This design was run with a modified .lib file in place of the original IHP SG13G2 PDK's. Gate delays, capacitances and power were changed (see the excerpt below), so these are not the results of the original IHP SG13G2. The PDK's .lef, .gds and wire RC files are unchanged.

[src/rtl/divclk_sequencer.sv]
// divclk_sequencer: run/stop controller around a 50%-duty programmable clock divider.
// New half-periods are staged in a shadow register and applied only at period boundaries.
module divclk_sequencer #(
    parameter int WIDTH     = 32,
    parameter int N_DEFAULT = 1,
    parameter int BURST_W   = 16
) (
    input  logic               clk,
    input  logic               reset,
    input  logic               cfg_valid,
    input  logic [WIDTH-1:0]   cfg_half,
    output logic               cfg_ready,
    input  logic               start,
    input  logic               stop,
    input  logic [BURST_W-1:0] burst_len,
    output logic               out,
    output logic               rise_pulse,
    output logic               busy,
    output logic               done,
    output logic [BURST_W-1:0] period_cnt
);
    localparam logic [WIDTH-1:0] N_RST = WIDTH'(N_DEFAULT);

    typedef enum logic [1:0] {IDLE, HIGH, LOW} state_t;

    state_t             state;
    logic [WIDTH-1:0]   cnt;
    logic [WIDTH-1:0]   active_n;
    logic [WIDTH-1:0]   shadow_n;
    logic [WIDTH-1:0]   cfg_n;
    logic [BURST_W-1:0] target;
    logic [BURST_W-1:0] pc_next;
    logic               pending;
    logic               stop_pend;
    logic               accept;
    logic               half_end;
    logic               finish;

    assign cfg_ready = ~pending;
    assign accept    = cfg_valid & ~pending;
    assign cfg_n     = (cfg_half == '0) ? WIDTH'(1) : cfg_half;
    // active_n is never 0, so the subtraction cannot wrap
    assign half_end  = cnt == active_n - WIDTH'(1);
    assign pc_next   = (&period_cnt) ? period_cnt : period_cnt + BURST_W'(1);
    assign finish    = stop_pend | ((target != '0) && (pc_next == target));

    always_ff @(posedge clk or negedge reset) begin
        if (!reset) begin
            state      <= IDLE;
            cnt        <= '0;
            active_n   <= N_RST;
            shadow_n   <= N_RST;
            target     <= '0;
            pending    <= 1'b0;
            stop_pend  <= 1'b0;
            out        <= 1'b0;
            rise_pulse <= 1'b0;
            busy       <= 1'b0;
            done       <= 1'b0;
            period_cnt <= '0;
        end else begin
            rise_pulse <= 1'b0;
            done       <= 1'b0;
            if (accept)
                shadow_n <= cfg_n;
            case (state)
                IDLE: begin
                    if (accept)
                        active_n <= cfg_n;
                    if (start && !stop) begin
                        state      <= HIGH;
                        out        <= 1'b1;
                        rise_pulse <= 1'b1;
                        busy       <= 1'b1;
                        cnt        <= '0;
                        target     <= burst_len;
                        period_cnt <= '0;
                    end
                end
                HIGH: begin
                    if (accept)
                        pending <= 1'b1;
                    if (stop)
                        stop_pend <= 1'b1;
                    if (half_end) begin
                        state <= LOW;
                        out   <= 1'b0;
                        cnt   <= '0;
                    end else begin
                        cnt <= cnt + WIDTH'(1);
                    end
                end
                LOW: begin
                    if (stop)
                        stop_pend <= 1'b1;
                    if (!half_end) begin
                        cnt <= cnt + WIDTH'(1);
                        if (accept)
                            pending <= 1'b1;
                    end else begin
                        // period boundary: a value accepted on this very edge waits for the next one
                        cnt        <= '0;
                        period_cnt <= pc_next;
                        pending    <= accept;
                        if (pending)
                            active_n <= shadow_n;
                        if (finish) begin
                            state     <= IDLE;
                            busy      <= 1'b0;
                            done      <= 1'b1;
                            stop_pend <= 1'b0;
                        end else begin
                            state      <= HIGH;
                            out        <= 1'b1;
                            rise_pulse <= 1'b1;
                        end
                    end
                end
                default: begin
                    state <= IDLE;
                    out   <= 1'b0;
                    busy  <= 1'b0;
                end
            endcase
        end
    end
endmodule

[config.mk]
export PLATFORM = ihp-sg13g2
export DESIGN_NAME = divclk_sequencer
export DESIGN_NICKNAME = d
export VERILOG_FILES = /design/src/rtl/divclk_sequencer.sv
export SDC_FILE = /design/constraint.sdc
export NUM_CORES = 1
export LEC_CHECK = 0
export CAP_MARGIN = 10
export CORE_MARGIN = 24
export CORE_UTILIZATION = 35
export CTS_CLUSTER_DIAMETER = 80
export CTS_CLUSTER_SIZE = 8
export DETAILED_ROUTE_END_ITERATION = 8
export DONT_BUFFER_PORTS = 1
export GPL_ROUTABILITY_DRIVEN = 0
export LIB_FILES = /design/modified/sg13g2_stdcell_typ_1p20V_25C.lib
export PLACE_DENSITY_LB_ADDON = 0.3
export SETUP_SLACK_MARGIN = 0.4
export SLEW_MARGIN = 5
export SYNTH_ARGS = -nofsm -noshare
export SYNTH_HDL_FRONTEND = slang
export SYNTH_SLANG_ARGS = --single-unit
[constraint.sdc]
create_clock -name clk -period 2.79 [get_ports clk]
set_input_delay 0.1395 -clock clk [delete_from_list [all_inputs] [get_ports clk]]
set_output_delay 0.1395 -clock clk [all_outputs]
set_load 0.005 [all_outputs]
[ihp-sg13g2_excerpts/config.mk]
# Some lines of ihp-sg13g2/config.mk
# A value set with ?= is a default, which the design's own settings replace.
export DONT_USE_CELLS += \
sg13g2_lgcp_1 \
sg13g2_sighold \
sg13g2_slgcp_1 \
sg13g2_dfrbp_2
export IO_PLACER_V ?= Metal2
export IO_PLACER_H ?= Metal3
export MIN_ROUTING_LAYER    ?= Metal2
export MAX_ROUTING_LAYER    ?= Metal5
[ihp-sg13g2_excerpts/tech.lef]
# Some lines of ihp-sg13g2/lef/sg13g2_tech.lef
LAYER Metal2
  TYPE ROUTING ;
  DIRECTION VERTICAL ;
  PITCH 0.48 ;
  WIDTH 0.20 ;
END Metal2
LAYER Metal3
  TYPE ROUTING ;
  DIRECTION HORIZONTAL ;
  PITCH 0.42 ;
  WIDTH 0.20 ;
END Metal3
LAYER Metal4
  TYPE ROUTING ;
  DIRECTION VERTICAL ;
  PITCH 0.48 ;
  WIDTH 0.20 ;
END Metal4
LAYER Metal5
  TYPE ROUTING ;
  DIRECTION HORIZONTAL ;
  PITCH 0.42 ;
  WIDTH 0.20 ;
END Metal5
# Some lines of ihp-sg13g2/lef/sg13g2_stdcell.lef
SITE CoreSite
  CLASS CORE ;
  SIZE 0.48 BY 3.78 ;
END CoreSite
[ihp-sg13g2_excerpts/setRC.tcl]
# Some lines of ihp-sg13g2/setRC.tcl
# Resistance in kohm and capacitance in pF, per um of wire. Final timing uses extracted values instead.
set_layer_rc -layer Metal2 -resistance 2.53519E-03 -capacitance 1.69121E-04
set_layer_rc -layer Metal3 -resistance 1.54329E-03 -capacitance 1.82832E-04
set_layer_rc -layer Metal4 -resistance 6.31424E-04 -capacitance 1.66454E-04
set_layer_rc -layer Metal5 -resistance 6.84051E-04 -capacitance 8.57431E-05
set_wire_rc -signal -resistance 2.07259E-03 -capacitance 1.73072E-04
set_wire_rc -clock -resistance 2.48603E-03 -capacitance 1.44812E-04
[ihp-sg13g2_excerpts/modified/cells.lib]
/* modified .lib (not the original values) */
/* Excerpt of the modified library that the flow read. Cells: for some kinds of gate, the type with
   the most instances after synthesis of the first run. Some cells of the worst setup path after
   layout of the first run are included. Some of that path's arcs have their delay table, with only
   the index points near the path's slews and loads. Where several tables fit an arc's edges, the
   slowest sets its delay; tables that set no delay on this path are left out. The other tables are
   samples, cut to their first index points. Everything else is left out. */
/* /design/modified/sg13g2_stdcell_typ_1p20V_25C.lib (modified) */
library (sg13g2_stdcell_typ_1p20V_25C) {
  delay_model : table_lookup;
  capacitive_load_unit (1,pf);
  leakage_power_unit : "1pW";
  time_unit : "1ns";
  voltage_unit : "1V";
  nom_voltage : 1.2;
  power_lut_template (POWER_7x7ds1) {
    variable_1 : input_transition_time;
    variable_2 : total_output_net_capacitance;
  }
  lu_table_template (TIMING_DELAY_7x7ds1) {
    variable_1 : input_net_transition;
    variable_2 : total_output_net_capacitance;
  }
  power_lut_template (passive_POWER_7x1ds1) {
    variable_1 : input_transition_time;
  }
  cell (sg13g2_a21oi_1) {
    area : 9.072;
    cell_leakage_power : 46.9356;
    pin (Y) {
      direction : "output";
      function : "!((A1*A2)+B1)";
    }
    pin (A1) {
      direction : "input";
      capacitance : 0.00213988;
    }
    pin (A2) {
      direction : "input";
      capacitance : 0.00216514;
    }
    pin (B1) {
      direction : "input";
      capacitance : 0.00204359;
    }
  }
  cell (sg13g2_a221oi_1) {
    area : 14.5152;
    pin (Y) {
      direction : "output";
      function : "!((A1*A2)+(B1*B2)+C1)";
      timing () {
        related_pin : "A2";
        timing_sense : negative_unate;
        timing_type : combinational;
        when : "(A1 * B1 * !B2 * !C1)";
        cell_rise (TIMING_DELAY_7x7ds1) {
          index_1 ("0.0186, 0.0966, 0.174");
          index_2 ("0.001, 0.0234");
          values ( \
            "0.126924, 0.340559", \
            "0.15931, 0.374289", \
            "0.181311, 0.399348" \
          );
        }
      }
    }
    pin (A1) {
      direction : "input";
      capacitance : 0.00210625;
    }
    pin (A2) {
      direction : "input";
      capacitance : 0.00213175;
    }
    pin (B1) {
      direction : "input";
      capacitance : 0.00207642;
    }
    pin (B2) {
      direction : "input";
      capacitance : 0.00214462;
    }
    pin (C1) {
      direction : "input";
      capacitance : 0.00202769;
    }
  }
  cell (sg13g2_and2_1) {
    area : 9.072;
    cell_leakage_power : 64.6767;
    pin (X) {
      direction : "output";
      function : "(A*B)";
      timing () {
        related_pin : "A";
        timing_sense : positive_unate;
        timing_type : combinational;
        cell_rise (TIMING_DELAY_7x7ds1) {
          index_1 ("0.0186, 0.0966, 0.174");
          index_2 ("0.001, 0.0234");
          values ( \
            "0.0881757, 0.179659", \
            "0.130988, 0.223766", \
            "0.159083, 0.252959" \
          );
        }
      }
    }
    pin (A) {
      direction : "input";
      capacitance : 0.00239001;
    }
    pin (B) {
      direction : "input";
      capacitance : 0.00238395;
    }
  }
  cell (sg13g2_buf_1) {
    area : 7.2576;
    cell_leakage_power : 57.3648;
    pin (X) {
      direction : "output";
      function : "A";
      timing () {
        related_pin : "A";
        timing_sense : positive_unate;
        timing_type : combinational;
        cell_rise (TIMING_DELAY_7x7ds1) {
          index_1 ("0.0966, 0.174, 0.3294");
          index_2 ("0.0234, 0.039");
          values ( \
            "0.129828, 0.167801", \
            "0.148578, 0.186478", \
            "0.176352, 0.214182" \
          );
        }
      }
      internal_power () {
        related_pin : "A";
        rise_power (POWER_7x7ds1) {
          index_1 ("0.0186, 0.0966, 0.174");
          index_2 ("0.001, 0.0234");
          values ( \
            "0.00794304, 0.00851294", \
            "0.00756584, 0.00803296", \
            "0.00761865, 0.00796132" \
          );
        }
      }
    }
    pin (A) {
      direction : "input";
      capacitance : 0.00183335;
    }
  }
  cell (sg13g2_dfrbpq_1) {
    area : 48.9888;
    cell_leakage_power : 372.677;
    pin (Q) {
      direction : "output";
      function : "IQ";
      timing () {
        related_pin : "CLK";
        timing_sense : non_unate;
        timing_type : rising_edge;
        cell_fall (TIMING_DELAY_7x7ds1) {
          index_1 ("0.0186, 0.0966");
          index_2 ("0.001, 0.0234, 0.039");
          values ( \
            "0.124971, 0.169386, 0.197422", \
            "0.155434, 0.199951, 0.228098" \
          );
        }
      }
    }
    pin (CLK) {
      direction : "input";
      capacitance : 0.00204956;
      internal_power () {
        rise_power (passive_POWER_7x1ds1) {
          index_1 ("0.0186, 0.0966");
          values ( \
            "0.013698, 0.013219" \
          );
        }
      }
    }
    pin (D) {
      direction : "input";
      capacitance : 0.00105052;
    }
    pin (RESET_B) {
      direction : "input";
      capacitance : 0.00376413;
    }
    ff (IQ,IQN) {
      clear : "RESET_B'";
      clocked_on : "CLK";
      next_state : "D";
    }
  }
  cell (sg13g2_inv_1) {
    area : 5.4432;
    cell_leakage_power : 33.3917;
    pin (Y) {
      direction : "output";
      function : "!(A)";
      timing () {
        related_pin : "A";
        timing_sense : negative_unate;
        timing_type : combinational;
        cell_rise (TIMING_DELAY_7x7ds1) {
          index_1 ("0.0186, 0.0966, 0.174");
          index_2 ("0.001, 0.0234, 0.039");
          values ( \
            "0.0166574, 0.0687665, 0.103791", \
            "0.0322651, 0.103177, 0.139597", \
            "0.040062, 0.130434, 0.171102" \
          );
        }
      }
    }
    pin (A) {
      direction : "input";
      capacitance : 0.00203589;
    }
  }
  cell (sg13g2_mux2_1) {
    area : 18.144;
    cell_leakage_power : 147.803;
    pin (X) {
      direction : "output";
      function : "(!S*A0)+(S*A1)";
      timing () {
        related_pin : "A0";
        timing_sense : positive_unate;
        timing_type : combinational;
        cell_rise (TIMING_DELAY_7x7ds1) {
          index_1 ("0.0186, 0.0966, 0.174");
          index_2 ("0.001, 0.0234, 0.039");
          values ( \
            "0.0606548, 0.114873, 0.148953", \
            "0.08792, 0.142394, 0.176548", \
            "0.106474, 0.161633, 0.195897" \
          );
        }
      }
      internal_power () {
        related_pin : "S";
        rise_power (POWER_7x7ds1) {
          index_1 ("0.0186, 0.0966");
          index_2 ("0.001, 0.0234, 0.039");
          values ( \
            "0.0123444, 0.012862, 0.0128994", \
            "0.0122202, 0.0127116, 0.012791" \
          );
        }
      }
    }
    pin (A0) {
      direction : "input";
      capacitance : 0.00283616;
    }
    pin (A1) {
      direction : "input";
      capacitance : 0.0029423;
    }
    pin (S) {
      direction : "input";
      capacitance : 0.00515132;
    }
  }
  cell (sg13g2_nand2_1) {
    area : 7.2576;
    cell_leakage_power : 38.1854;
    pin (Y) {
      direction : "output";
      function : "!(A*B)";
    }
    pin (A) {
      direction : "input";
      capacitance : 0.00277049;
    }
    pin (B) {
      direction : "input";
      capacitance : 0.002859;
    }
  }
  cell (sg13g2_nand3_1) {
    area : 9.072;
    pin (Y) {
      direction : "output";
      function : "!(A*B*C)";
      timing () {
        related_pin : "B";
        timing_sense : negative_unate;
        timing_type : combinational;
        cell_fall (TIMING_DELAY_7x7ds1) {
          index_1 ("0.0966, 0.174, 0.3294");
          index_2 ("0.001, 0.0234, 0.039");
          values ( \
            "0.0626477, 0.176221, 0.250063", \
            "0.0761852, 0.201143, 0.276273", \
            "0.0944382, 0.243736, 0.3247" \
          );
        }
      }
    }
    pin (A) {
      direction : "input";
      capacitance : 0.00276458;
    }
    pin (B) {
      direction : "input";
      capacitance : 0.00288911;
    }
    pin (C) {
      direction : "input";
      capacitance : 0.00286;
    }
  }
  cell (sg13g2_nor2_1) {
    area : 7.2576;
    cell_leakage_power : 63.8511;
    pin (Y) {
      direction : "output";
      function : "!(A+B)";
    }
    pin (A) {
      direction : "input";
      capacitance : 0.00234132;
    }
    pin (B) {
      direction : "input";
      capacitance : 0.00224768;
    }
  }
  cell (sg13g2_nor3_2) {
    area : 16.3296;
    pin (Y) {
      direction : "output";
      function : "!(A+B+C)";
      timing () {
        related_pin : "B";
        timing_sense : negative_unate;
        timing_type : combinational;
        cell_rise (TIMING_DELAY_7x7ds1) {
          index_1 ("0.0966, 0.174, 0.3294");
          index_2 ("0.001, 0.0468");
          values ( \
            "0.0758571, 0.253715", \
            "0.0882342, 0.275974", \
            "0.103544, 0.318475" \
          );
        }
      }
    }
    pin (A) {
      direction : "input";
      capacitance : 0.00443496;
    }
    pin (B) {
      direction : "input";
      capacitance : 0.00442889;
    }
    pin (C) {
      direction : "input";
      capacitance : 0.00429032;
    }
  }
  cell (sg13g2_o21ai_1) {
    area : 9.072;
    cell_leakage_power : 49.3896;
    pin (Y) {
      direction : "output";
      function : "!((A1+A2)*B1)";
      timing () {
        related_pin : "A1";
        timing_sense : negative_unate;
        timing_type : combinational;
        cell_rise (TIMING_DELAY_7x7ds1) {
          index_1 ("0.0186, 0.0966, 0.174");
          index_2 ("0.001, 0.0234");
          values ( \
            "0.0487943, 0.163248", \
            "0.0696043, 0.186903", \
            "0.0831353, 0.207148" \
          );
        }
      }
    }
    pin (A1) {
      direction : "input";
      capacitance : 0.00320297;
    }
    pin (A2) {
      direction : "input";
      capacitance : 0.00317357;
    }
    pin (B1) {
      direction : "input";
      capacitance : 0.00304915;
    }
  }
  cell (sg13g2_or2_1) {
    area : 9.072;
    cell_leakage_power : 49.4048;
    pin (X) {
      direction : "output";
      function : "(A+B)";
    }
    pin (A) {
      direction : "input";
      capacitance : 0.00175281;
    }
    pin (B) {
      direction : "input";
      capacitance : 0.00163096;
    }
  }
  cell (sg13g2_or4_1) {
    area : 14.5152;
    pin (X) {
      direction : "output";
      function : "(A+B+C+D)";
      timing () {
        related_pin : "C";
        timing_sense : positive_unate;
        timing_type : combinational;
        cell_fall (TIMING_DELAY_7x7ds1) {
          index_1 ("0.0186, 0.0966, 0.174");
          index_2 ("0.0234, 0.039");
          values ( \
            "0.278165, 0.324139", \
            "0.307057, 0.352845", \
            "0.331499, 0.377343" \
          );
        }
      }
    }
    pin (A) {
      direction : "input";
      capacitance : 0.00183737;
    }
    pin (B) {
      direction : "input";
      capacitance : 0.00177298;
    }
    pin (C) {
      direction : "input";
      capacitance : 0.00174972;
    }
    pin (D) {
      direction : "input";
      capacitance : 0.00169143;
    }
  }
  cell (sg13g2_xnor2_1) {
    area : 14.5152;
    cell_leakage_power : 138.285;
    pin (Y) {
      direction : "output";
      function : "!(A^B)";
      timing () {
        related_pin : "A";
        timing_sense : non_unate;
        timing_type : combinational;
        cell_rise (TIMING_DELAY_7x7ds1) {
          index_1 ("0.0186, 0.0966");
          index_2 ("0.001, 0.0234, 0.039");
          values ( \
            "0.0663632, 0.227426, 0.337143", \
            "0.0999641, 0.266671, 0.376832" \
          );
        }
      }
    }
    pin (A) {
      direction : "input";
      capacitance : 0.00573423;
    }
    pin (B) {
      direction : "input";
      capacitance : 0.00519008;
    }
  }
}
Results with the modified .lib:
======== The excerpt's cells in the synthesized netlist of the first run ========
cells by type
  library cell      count  total area (sq um)
  dfrbpq_1          136    6662.5
  mux2_1            115    2086.6
  buf_1             90     653.2
  o21ai_1           64     580.6
  nand2_1           58     420.9
  a21oi_1           46     417.3
  nand3_1           39     353.8
  nor2_1            38     275.8
  inv_1             36     196.0
  xnor2_1           29     420.9
  and2_1            19     172.4
  or2_1             17     154.2
  a221oi_1          9      130.6
  or4_1             8      116.1
  nor3_2            1      16.3
  other types (17)  233    2720.8
  total             938    15378.0

======== Slew, load and delay along the final worst setup path of the first run ========
Extracted parasitics: loads include the wires, and delays are computed at the effective capacitance, not at the whole load.
launch
  path kind ............................... register to register
  launch clock arrival .................... 0.2820 ns
arc by arc
  library cell  timing arc  transitions   wire delay to the input (ns)  slew at the input (ns)  output load (pF)  arc delay (ns)
  dfrbpq_1      CLK -> Q    rise -> fall  0.0000                        0.0197                  0.0212            0.1652
  or4_1         B -> X      fall -> fall  0.0002                        0.0588                  0.0139            0.2696
  or3_1         B -> X      fall -> fall  0.0002                        0.0846                  0.0185            0.2316
  buf_1         A -> X      fall -> fall  0.0002                        0.0910                  0.0069            0.0852
  or4_1         B -> X      fall -> fall  0.0000                        0.0282                  0.0066            0.2270
  a221oi_1      B2 -> Y     fall -> rise  0.0001                        0.0570                  0.0047            0.1656
  nand3_1       B -> Y      rise -> fall  0.0000                        0.1361                  0.0126            0.1315
  or4_1         C -> X      fall -> fall  0.0002                        0.1051                  0.0267            0.3192
  nor3_2        B -> Y      fall -> rise  0.0006                        0.1249                  0.0151            0.1360
  buf_1         A -> X      rise -> rise  0.0003                        0.1315                  0.0242            0.1401
  nand4_1       D -> Y      rise -> fall  0.0003                        0.0916                  0.0033            0.0994
  a221oi_1      A2 -> Y     fall -> rise  0.0000                        0.0736                  0.0014            0.1532
at the end point
  arrival ................................. 2.4078 ns
  required time ........................... 2.9684 ns
  path slack .............................. 0.5606 ns

Results with the modified .lib:
==> results of run 1 <==
[registers in the layout, indices dropped and copies added (netlist names)]
| signal | cells |
|---|---|
| active_n | 32 |
| busy | 1 |
| cnt | 32 |
| done | 1 |
| out | 1 |
| pending | 1 |
| period_cnt | 16 |
| rise_pulse | 1 |
| shadow_n | 32 |
| state | 2 |
| stop_pend | 1 |
| target | 16 |
[Yosys cell counts]
| master | number | area [um2] |
|---|---|---|
| and4_1 | 11 | 160 |
| and3_1 | 8 | 102 |
| nor3_1 | 27 | 245 |
| buf_4 | 7 | 102 |
| a221oi_1 | 9 | 131 |
| or3_1 | 10 | 127 |
| xnor2_1 | 29 | 421 |
| nor3_2 | 1 | 16.3 |
| nand4_1 | 35 | 381 |
| buf_2 | 9 | 81.6 |
| dfrbpq_1 | 136 | 6660 |
| and3_2 | 1 | 12.7 |
| inv_1 | 36 | 196 |
| a22oi_1 | 22 | 239 |
| nor2_1 | 38 | 276 |
| nand3_1 | 39 | 354 |
| and2_1 | 19 | 172 |
| mux2_1 | 115 | 2090 |
| nor4_1 | 24 | 261 |
| nand2_1 | 58 | 421 |
| a21oi_1 | 46 | 417 |
| nand3b_1 | 15 | 191 |
| or4_1 | 8 | 116 |
| or2_1 | 17 | 154 |
| nor4_2 | 3 | 65.3 |
| xor2_1 | 13 | 189 |
| nand2b_1 | 18 | 163 |
| nor2b_1 | 9 | 81.6 |
| o21ai_1 | 64 | 581 |
| buf_1 | 90 | 653 |
| a21o_1 | 16 | 203 |
| buf_8 | 5 | 118 |
[worst max path at each step]
stage	from	endpoint	slack (ns)	cells after the start
after global placement	active_n[7]	active_n[23]	0.38	11
after CTS	active_n[7]	active_n[17]	0.43	11
after global routing	active_n[10]	active_n[17]	0.40	12
after floorplan	active_n[7]	period_cnt[2]	0.73	14
after detailed placement	active_n[7]	active_n[17]	0.34	11
final	active_n[8]	period_cnt[10]	0.56	11
[power by group through the flow]
stage                     clock network, mW  logic, mW  registers [mW]
after floorplan                           0      0.108            3.23
after global placement                    0      0.101            3.24
after detailed placement                  0      0.101            3.25
after CTS                              3.06      0.167            3.23
after global routing                   3.16      0.181            3.23
final                                  3.03      0.170            3.23
[layer usage]
layer	track usage, %	routed length (um)	vias up
Metal2	15.5	16000	3240
Metal4	0	1310	0
Metal1	-	-	3534
Metal3	10.8	14900	130
Metal5	0	0	-
[critical path: cells and delay by family (launching register included)]
family,cells,cell delay (ns)
DFF,1,0.17
buffers and inverters,2,0.23
AOI/OAI and AO/OA,2,0.32
and+or+nand+nor,7,1.42
[layout make-up]
type                            count  area (um2)  share of cell area, %
Timing Repair Buffer              119        1350                   7.75
Sequential cell                   136        6660                   38.4
Multi-Input combinational cell    655        7590                   43.7
Inverter                           36         196                   1.13
Clock buffer                       57        1580                   9.08
[repair_timing]
action                     4_1_cts  5_1_grt
hold endpoints to repair        61        1
hold buffers                    51        1
pin swaps                        3       10
setup endpoints to repair       26       68
setup buffers                    3       17
gates resized for setup          3        2
[cells in the final DEF (no fill, tap or decap), drive strengths merged, types with 9 or more instances in the layout]
cell type | netlist | layout
nand2 | 58 | 58
a21o | 16 | 16
or2 | 17 | 17
inv | 36 | 36
or3 | 10 | 10
nor2 | 38 | 38
nor3 | 28 | 28
a221oi | 9 | 9
nand3b | 15 | 15
a22oi | 22 | 22
and3 | 9 | 9
nor4 | 27 | 27
and4 | 11 | 11
nand4 | 35 | 35
xnor2 | 29 | 29
mux2 | 115 | 115
a21oi | 46 | 46
o21ai | 64 | 64
nand3 | 39 | 39
dlygate4sd3 | 0 | 52
xor2 | 13 | 13
buf | 111 | 124
nor2b | 9 | 9
and2 | 19 | 19
dfrbpq | 136 | 136
nand2b | 18 | 18
[logic make-up (layout without fill, tap and decap cells)]
kind of cell	after synthesis	count (layout)	synth area share (%)
compound gates	157	157	10.2
xor+xnor	42	42	3.96
buf+inv	147	212	7.48
flops	136	136	43.3
mux	115	115	13.6
simple gates	341	341	21.4
==> results.yml, run 1 <==
critical_path:
  r2r-end: "period_cnt[10]"
  rr_worst_depth: 11
  regToRegSetupSlack_ns: 0.56
  crit_chain: "or4_1, or3_1, buf_1, or4_1, a221oi_1, nand3_1, or4_1, nor3_2, buf_1, nand4_1, a221oi_1"
  crit_top_cell: "or4_1"
  reg2reg_from: "active_n[8]"
  critical_path_required_ns: 2.97
  cp.arrival_ns: 2.41
  crit_slowest_cell: "or4_1"
  critical_path.max_fanout: 6
  startpoint_type: "flip-flop"
  cpPeakStageDelay_ns: 0.32
  crit_type: "flip-flop to flip-flop"
  endpoint_kind: "flip-flop"
detailed_routing:
  drtAntennaViolNets: 0
  num_vias: 6904
  drtIter0Drc: 348
  wirelength_um: 32300
  first_pass_iters: 4
  remaining_drc_errors: 0
  vias_per_cell: 6.88
  wire_per_inst_um: 32.2
global_routing:
  grt_start_max_net_pins: 127
  track_usage_pct: 6.46
  grt_pass1_wl_um: 49500
  grt_overflow: 0
  antenna_found_initial: 0
  grt_pass1_vias: 7077
placed_design:
  place_inst: 873
  place_area_um2: 14800
  io_buffers: 0
  dp_hpwl_um: 22700
  place_ws_ns: 0.336
floorplanning:
  n_tap_cell: 0
  row_count: 54
  dieHeight_um: 258
  core_region_area_um2: 42700
  ios: 74
  dieArea_um2: 66400
  start_util_pct: 36.0
  die_w_um: 258
sta:
  slew_headroom_pct: 82.0
  timing.final.setup_violations: 0
  finClkSkew_ns: 0.0135
  finalHoldViolCount: 80
  period_needed_ns: 2.23
  tightest_slew_ns: 0.453
  postLayoutSetupSlackWorst_ns: 0.561
  slew_viol_final: 0
  drv_fanout: 1
  rsz0062_at_grt: "no"
  setup_tns_ns: 0
  fin_crit_sh_pct: 79.9
  fmax_mhz: 449
  whs_ns: -0.0502
power:
  ir_worst_vdd_v: 0.00384
  p_clk_share_pct: 47.2
  p_leak_nw: 755
  power.net_switching_uw: 680
  power_density_nw_per_um2: 370
  cellInternalPower_mw: 5.75
  combPwrFrac_pct: 2.6
  finalPower_mw: 6.43
  p_sw_share_pct: 10.6
  pwr-share-seq_pct: 50.2
layout:
  fin_util_pct: 40.7
  nNetsFinal: 1050
  stdcell_count: 1003
  fill_cells: 2585
  fin_area_um2: 17400
  syn_to_final_growth_pct: 12.9
  drive_gt1_share_pct: 7.18
  num_antenna_cells: 0
logic_synthesis:
  synthCells: 938
  syn_nets: 991
  ys_seq_area_share_pct: 43.3
  synth.ff_latch_count: 136
  yosysUniqueCellTypes: 32
  synth_area_um2: 15400
  postSynthAreaPerCell_um2: 16.4
  yosys_warnings: 1
min_path:
  hold_class: "input pin to async pin"
clock_network:
  cts_max_level: 5
  root_buffer: "buf_8"
  cts_made_buffers: 49
  cts_tree: "built"
  clk_latency_ns: 0.29
  clk_path_buf_depth: 3
  clk_pin_slew_ns: 0.02
  cts_sinks: 136
job:
  maxCapViolCount: 0
outcome:
  outcome: "finished, violations left"
  violations: "negative hold slack, max-fanout violations"
No activity file was read; power rests on OpenSTA's default activity.
==> inputs of run 2 (changes only) <==
- clock period: 2.79 -> 2.3 ns (I/O delays scaled with it)
Results with the modified .lib:
==> run 2 against run 1 <==
Against the previous run:
- the run still ends with negative hold slack, max-fanout violations unresolved
- clock skew down 0.0076 ns
- sequential power is 21% higher
- fmax increased by 8.7%
- via count up 4.8%
- hold slack got worse by 0.010 ns
- register-to-register slack worse by 0.31 ns
==> results.yml, run 2 (synthesized netlist as in run 1, its figures left out) <==
outcome:
  outcome: "finished, violations left"
  violations: "negative hold slack, max-fanout violations"
sta:
  timing.final.setup_violations: 0
  whs_ns: -0.0607
  slew_viol_final: 0
  fin_crit_sh_pct: 89.1
  tightest_slew_ns: 0.402
  drv_fanout: 1
  setup_tns_ns: 0
  rsz0062_at_grt: "yes"
  period_needed_ns: 2.05
  fmax_mhz: 488
  finClkSkew_ns: 0.00585
  slew_headroom_pct: 84.0
  finalHoldViolCount: 109
global_routing:
  antenna_found_initial: 0
  grt_pass1_vias: 7405
  grt_pass1_wl_um: 50400
  track_usage_pct: 6.56
  grt_start_max_net_pins: 111
  grt_overflow: 0
layout:
  drive_gt1_share_pct: 15.1
  layout_commonest_cell: "dfrbpq_1"
  nNetsFinal: 1112
  layout_common_cells: "dfrbpq_1 (130), mux2_1 (115), buf_1 (84)"
  num_antenna_cells: 0
  regArea_um2: 6670
  fill_cells: 2494
  syn_to_final_growth_pct: 21.3
  multi_input_area_um2: 7820
  top_regs: "active_n (32), cnt (32), shadow_n (32)"
  fin_area_um2: 18700
critical_path:
  cp.arrival_ns: 2.23
  cp_num_buf_inv: 9
  critical_path_required_ns: 2.48
  crit_type: "flip-flop to flip-flop"
  critical_path.max_fanout: 4
  crit_slowest_cell: "and4_1"
  crit_chain: "or4_1, or3_1, buf_2, buf_1, nor4_2, buf_2, nand4_1, nand4_1, and4_1, nand4_1, buf_2, buf_2, buf_2, buf_1, buf_1, buf_1, o21ai_1, a22oi_1"
  crit_top_cell: "buf_2"
  cp_top_family: "simple AND/OR/NAND/NOR gates"
  cpPeakStageDelay_ns: 0.23
  endpoint_kind: "flip-flop"
  startpoint_type: "flip-flop"
  rr_worst_depth: 18
  path_depth: 18
job:
  maxCapViolCount: 0
floorplanning:
  dieHeight_um: 258
  row_count: 54
  dieArea_um2: 66400
  n_tap_cell: 0
  die_w_um: 258
  core_region_area_um2: 42700
  start_util_pct: 36.0
  ios: 74
power:
  ir_worst_vdd_v: 0.00869
  finalPower_mw: 7.81
  p_leak_nw: 737
  power_density_nw_per_um2: 419
detailed_routing:
  first_pass_iters: 5
  vias_per_cell: 6.79
  wirelength_um: 33200
  wire_per_inst_um: 31.2
  drtAntennaViolNets: 0
  remaining_drc_errors: 0
  num_vias: 7236
  drtIter0Drc: 397
clock_network:
  clk_path_buf_depth: 3
  clk_latency_ns: 0.29
  cts_tree: "built"
  root_buffer: "buf_8"
  cts_max_level: 5
  cts_made_buffers: 49
  clk_pin_slew_ns: 0.02
  cts_sinks: 136
placed_design:
  place_area_um2: 14900
  io_buffers: 0
  dp_hpwl_um: 22600
min_path:
  hold_class: "input pin to async pin"
-- run 2: changes by cell type in the layout (fill, tap and decap cells not counted), moves of 4 or more --
cell,change
dfrbpq_2,+6
nor2_2,+5
nor3_2,+4
buf_8,+14
dfrbpq_1,-6
buf_1,+23
buf_2,+17
buf_16,+9
nand2_2,+6
a21oi_2,+27
nor2_1,-5
a21oi_1,-27
nor3_1,-4
nand2_1,-6
-- run 2: worst paths after layout --
path | slack, ns | from | to
setup reg to reg | 0.25 | active_n[9] | pending
min in group clk | 0.02 | cfg_half[2] | active_n[2]
setup / recovery | 0.25 | active_n[9] | pending
hold reg to reg | 0.22 | shadow_n[0] | shadow_n[0]
max in group asynchronous | 1.45 | reset | target[11]
hold / removal | -0.06 | reset | period_cnt[8]
-- run 2: area by class of cell --
cell class              count  area share [%]
multi-input cells         655            41.9
flip-flops and latches    136            35.8
repair buffers            181            12.8
clock buffers              57            8.45
inverters                  36            1.05
-- run 2: what timing repair did --
action,4_1_cts,5_1_grt
pin swaps,27,44
setup buffers,35,24
hold buffers,51,0
hold endpoints to repair,104,0
gates resized for setup,76,51
setup endpoints to repair,87,87
-- run 2: where the power goes --
group,switching (mW),internal (mW)
Clock,0.732,2.94
Sequential,0.0305,3.88
Combinational,0.0673,0.156
Total,0.830,6.98
-- run 2: worst register-to-register path: cells and delay by family, from the launching register on --
kind	cells	stage delay (ns)
AO/OA/AOI/OAI	2	0.12
buffers and inverters	9	0.63
flip-flops	1	0.15
AND/OR/NAND/NOR	7	1.05
-- run 2: metal layers --
metal   vias up  GRT usage, %  wire length (um)  part of all wire [%]
Metal1     3674             -                 -                     -
Metal2     3381          16.0             17300                    52
Metal3      181          10.5             14600                    44
Metal4        0         0.367              1310                   3.9
Metal5        -             0                 0                     0
-- run 2: stage by stage --
| step | setup slack [ns] | util [%] | hold WS, ns | instances |
|---|---|---|---|---|
| 2_1_floorplan | 0.318 | - | 0.185 | 938 |
| 4_1_cts | 0.313 | 42.3 | 0.00327 | 1037 |
| 6_report | 0.250 | 43.7 | -0.0607 | 1065 |
| 5_1_grt | 0.115 | 43.7 | 0.00514 | 1065 |
| 3_5_place_dp | 0.0750 | 35.0 | 0.192 | 894 |
| 3_3_place_gp | 0.189 | 35.0 | 0.189 | 894 |
==> inputs of run 3 (changes only) <==
==> constraint.sdc (replaced) <==
create_clock -name clk -period 2.3 [get_ports clk]
set_input_delay 0.23 -clock clk [delete_from_list [all_inputs] [get_ports clk]]
set_output_delay 0.23 -clock clk [all_outputs]
set_load 0.005 [all_outputs]
Results with the modified .lib:
==> run 3 against run 2 <==
Against the previous run:
- the run ends with max-fanout violations unresolved
- sequential share of layout area up 1.7 points
- cell count down 5.0%
- count of clock-buffer cells in the layout unchanged
- combinational power down 38%
- sequential cell count unchanged
- core utilization down 1.9 points
- die area unchanged
- register-to-register slack about the same
- critical path depth unchanged
- largest power group unchanged
- hold slack better by 0.079 ns
- non-clock buffer count down 53
- critical endpoint unchanged
==> results.yml, run 3 (synthesized netlist as in run 1, its figures left out) <==
outcome:
  outcome: "finished, violations left"
  violations: "max-fanout violations"
clock_network:
  clk_latency_ns: 0.29
  cts_max_level: 5
  cts_tree: "built"
  clk_pin_slew_ns: 0.02
  cts_sinks: 136
  root_buffer: "buf_8"
  cts_made_buffers: 49
  clk_path_buf_depth: 3
layout:
  num_antenna_cells: 0
  top_regs: "active_n (32), cnt (32), shadow_n (32)"
  drive_gt1_share_pct: 15.9
  syn_to_final_growth_pct: 15.9
  layout_commonest_cell: "dfrbpq_1"
  layout_common_cells: "dfrbpq_1 (130), mux2_1 (115), buf_1 (80)"
  nNetsFinal: 1059
  fill_cells: 2542
critical_path:
  endpoint_kind: "flip-flop"
  startpoint_type: "flip-flop"
  critical_path_required_ns: 2.48
  critical_path.max_fanout: 4
  cp.arrival_ns: 2.23
  crit_type: "flip-flop to flip-flop"
power:
  power_density_nw_per_um2: 433
  ir_worst_vdd_v: 0.00869
  p_leak_nw: 750
sta:
  tightest_slew_ns: 0.400
  slew_viol_final: 0
  finalHoldViolCount: 0
  setup_tns_ns: 0
  rsz0062_at_grt: "yes"
  fmax_mhz: 488
  slew_headroom_pct: 84.1
  finClkSkew_ns: 0.00538
  postLayoutSetupSlackWorst_ns: 0.251
  fin_crit_sh_pct: 89.1
  period_needed_ns: 2.05
  drv_fanout: 1
  timing.final.setup_violations: 0
floorplanning:
  row_count: 54
  core_region_area_um2: 42700
  dieArea_um2: 66400
  die_w_um: 258
  n_tap_cell: 0
  start_util_pct: 36.0
  ios: 74
  dieHeight_um: 258
global_routing:
  grt_start_max_net_pins: 137
  grt_overflow: 0
  grt_pass1_vias: 7140
  antenna_found_initial: 0
  track_usage_pct: 6.32
  grt_pass1_wl_um: 48500
detailed_routing:
  remaining_drc_errors: 0
  dr_wl_metal3_um: 14200
  wl_metal4_um: 1020
  drtIter0Drc: 406
  drtAntennaViolNets: 0
  highest_layer: "Metal4"
  wirelength_um: 31900
  wire_per_inst_um: 31.5
  first_pass_iters: 5
  num_vias: 7023
  vias_per_cell: 6.94
  metal2Wirelength_um: 16600
placed_design:
  dp_hpwl_um: 22600
  io_buffers: 0
  place_ws_ns: 0.0750
job:
  maxCapViolCount: 0
min_path:
  hold_class: "input pin to flip-flop"
[run 3: what timing repair did]
item	in CTS	in global routing
gates resized for setup	76	51
endpoints found under the setup margin	87	87
setup buffers	35	24
pin swaps	27	44
hold endpoints to repair	1	1
hold buffers	1	1
[run 3: path summary, 6_finish.rpt]
path                                     from           end  slack [ns]  cells past startpoint
worst max-delay path              active_n[9]       pending        0.25                     18
worst min-delay path            burst_len[12]    target[12]        0.02                      2
worst max register to register    active_n[9]       pending        0.25                     18
worst min register to register    shadow_n[0]   shadow_n[0]        0.22                      2
max in group asynchronous               reset  shadow_n[11]        2.18                      0
min in group asynchronous               reset     target[8]        0.03                      0
[run 3: layout make-up]
type / instances / area [um2] / area share [%]
sequential: 136 / 6670 / 37.4
clock buffer: 57 / 1580 / 8.84
inverter: 36 / 196 / 1.10
timing repair buffer: 128 / 1560 / 8.75
multi-input combinational: 655 / 7820 / 43.9
[run 3: through the flow]
| stage | std cells | util [%] | total power [mW] | instance area [um2] | hold WS (ns) |
|---|---|---|---|---|---|
| floorplan | 938 | - | 4.05 | 15400 | 0.202 |
| global placement | 894 | 35.0 | 4.06 | 14900 | 0.213 |
| detailed placement | 894 | 35.0 | 4.06 | 14900 | 0.215 |
| CTS | 987 | 40.4 | 7.75 | 17300 | 0.00188 |
| global route | 1012 | 41.7 | 7.89 | 17800 | 0.0000303 |
| finish | 1012 | 41.7 | 7.73 | 17800 | 0.0183 |
[run 3: report_power, final]
part	internal (mW)	switching (mW)
clock network	2.94	0.731
registers	3.88	0.0304
logic	0.0931	0.0471
total	6.92	0.809
[run 3: metal layers]
layer	GRT usage [%]	up-vias
Metal5	0	-
Metal4	0.0262	0
Metal3	10.2	173
Metal2	15.6	3290
Metal1	-	3560
[run 3: critical path, stage by stage, from the launching register on]
cell and delay, ns:
dfrbpq_2 0.15, or4_1 0.22, or3_1 0.19, buf_2 0.08, buf_1 0.06, nor4_2 0.14
buf_2 0.11, nand4_1 0.08, nand4_1 0.06, and4_1 0.23, nand4_1 0.13, buf_2 0.09
buf_2 0.06, buf_2 0.06, buf_1 0.05, buf_1 0.05, buf_1 0.05, o21ai_1 0.03
a22oi_1 0.09
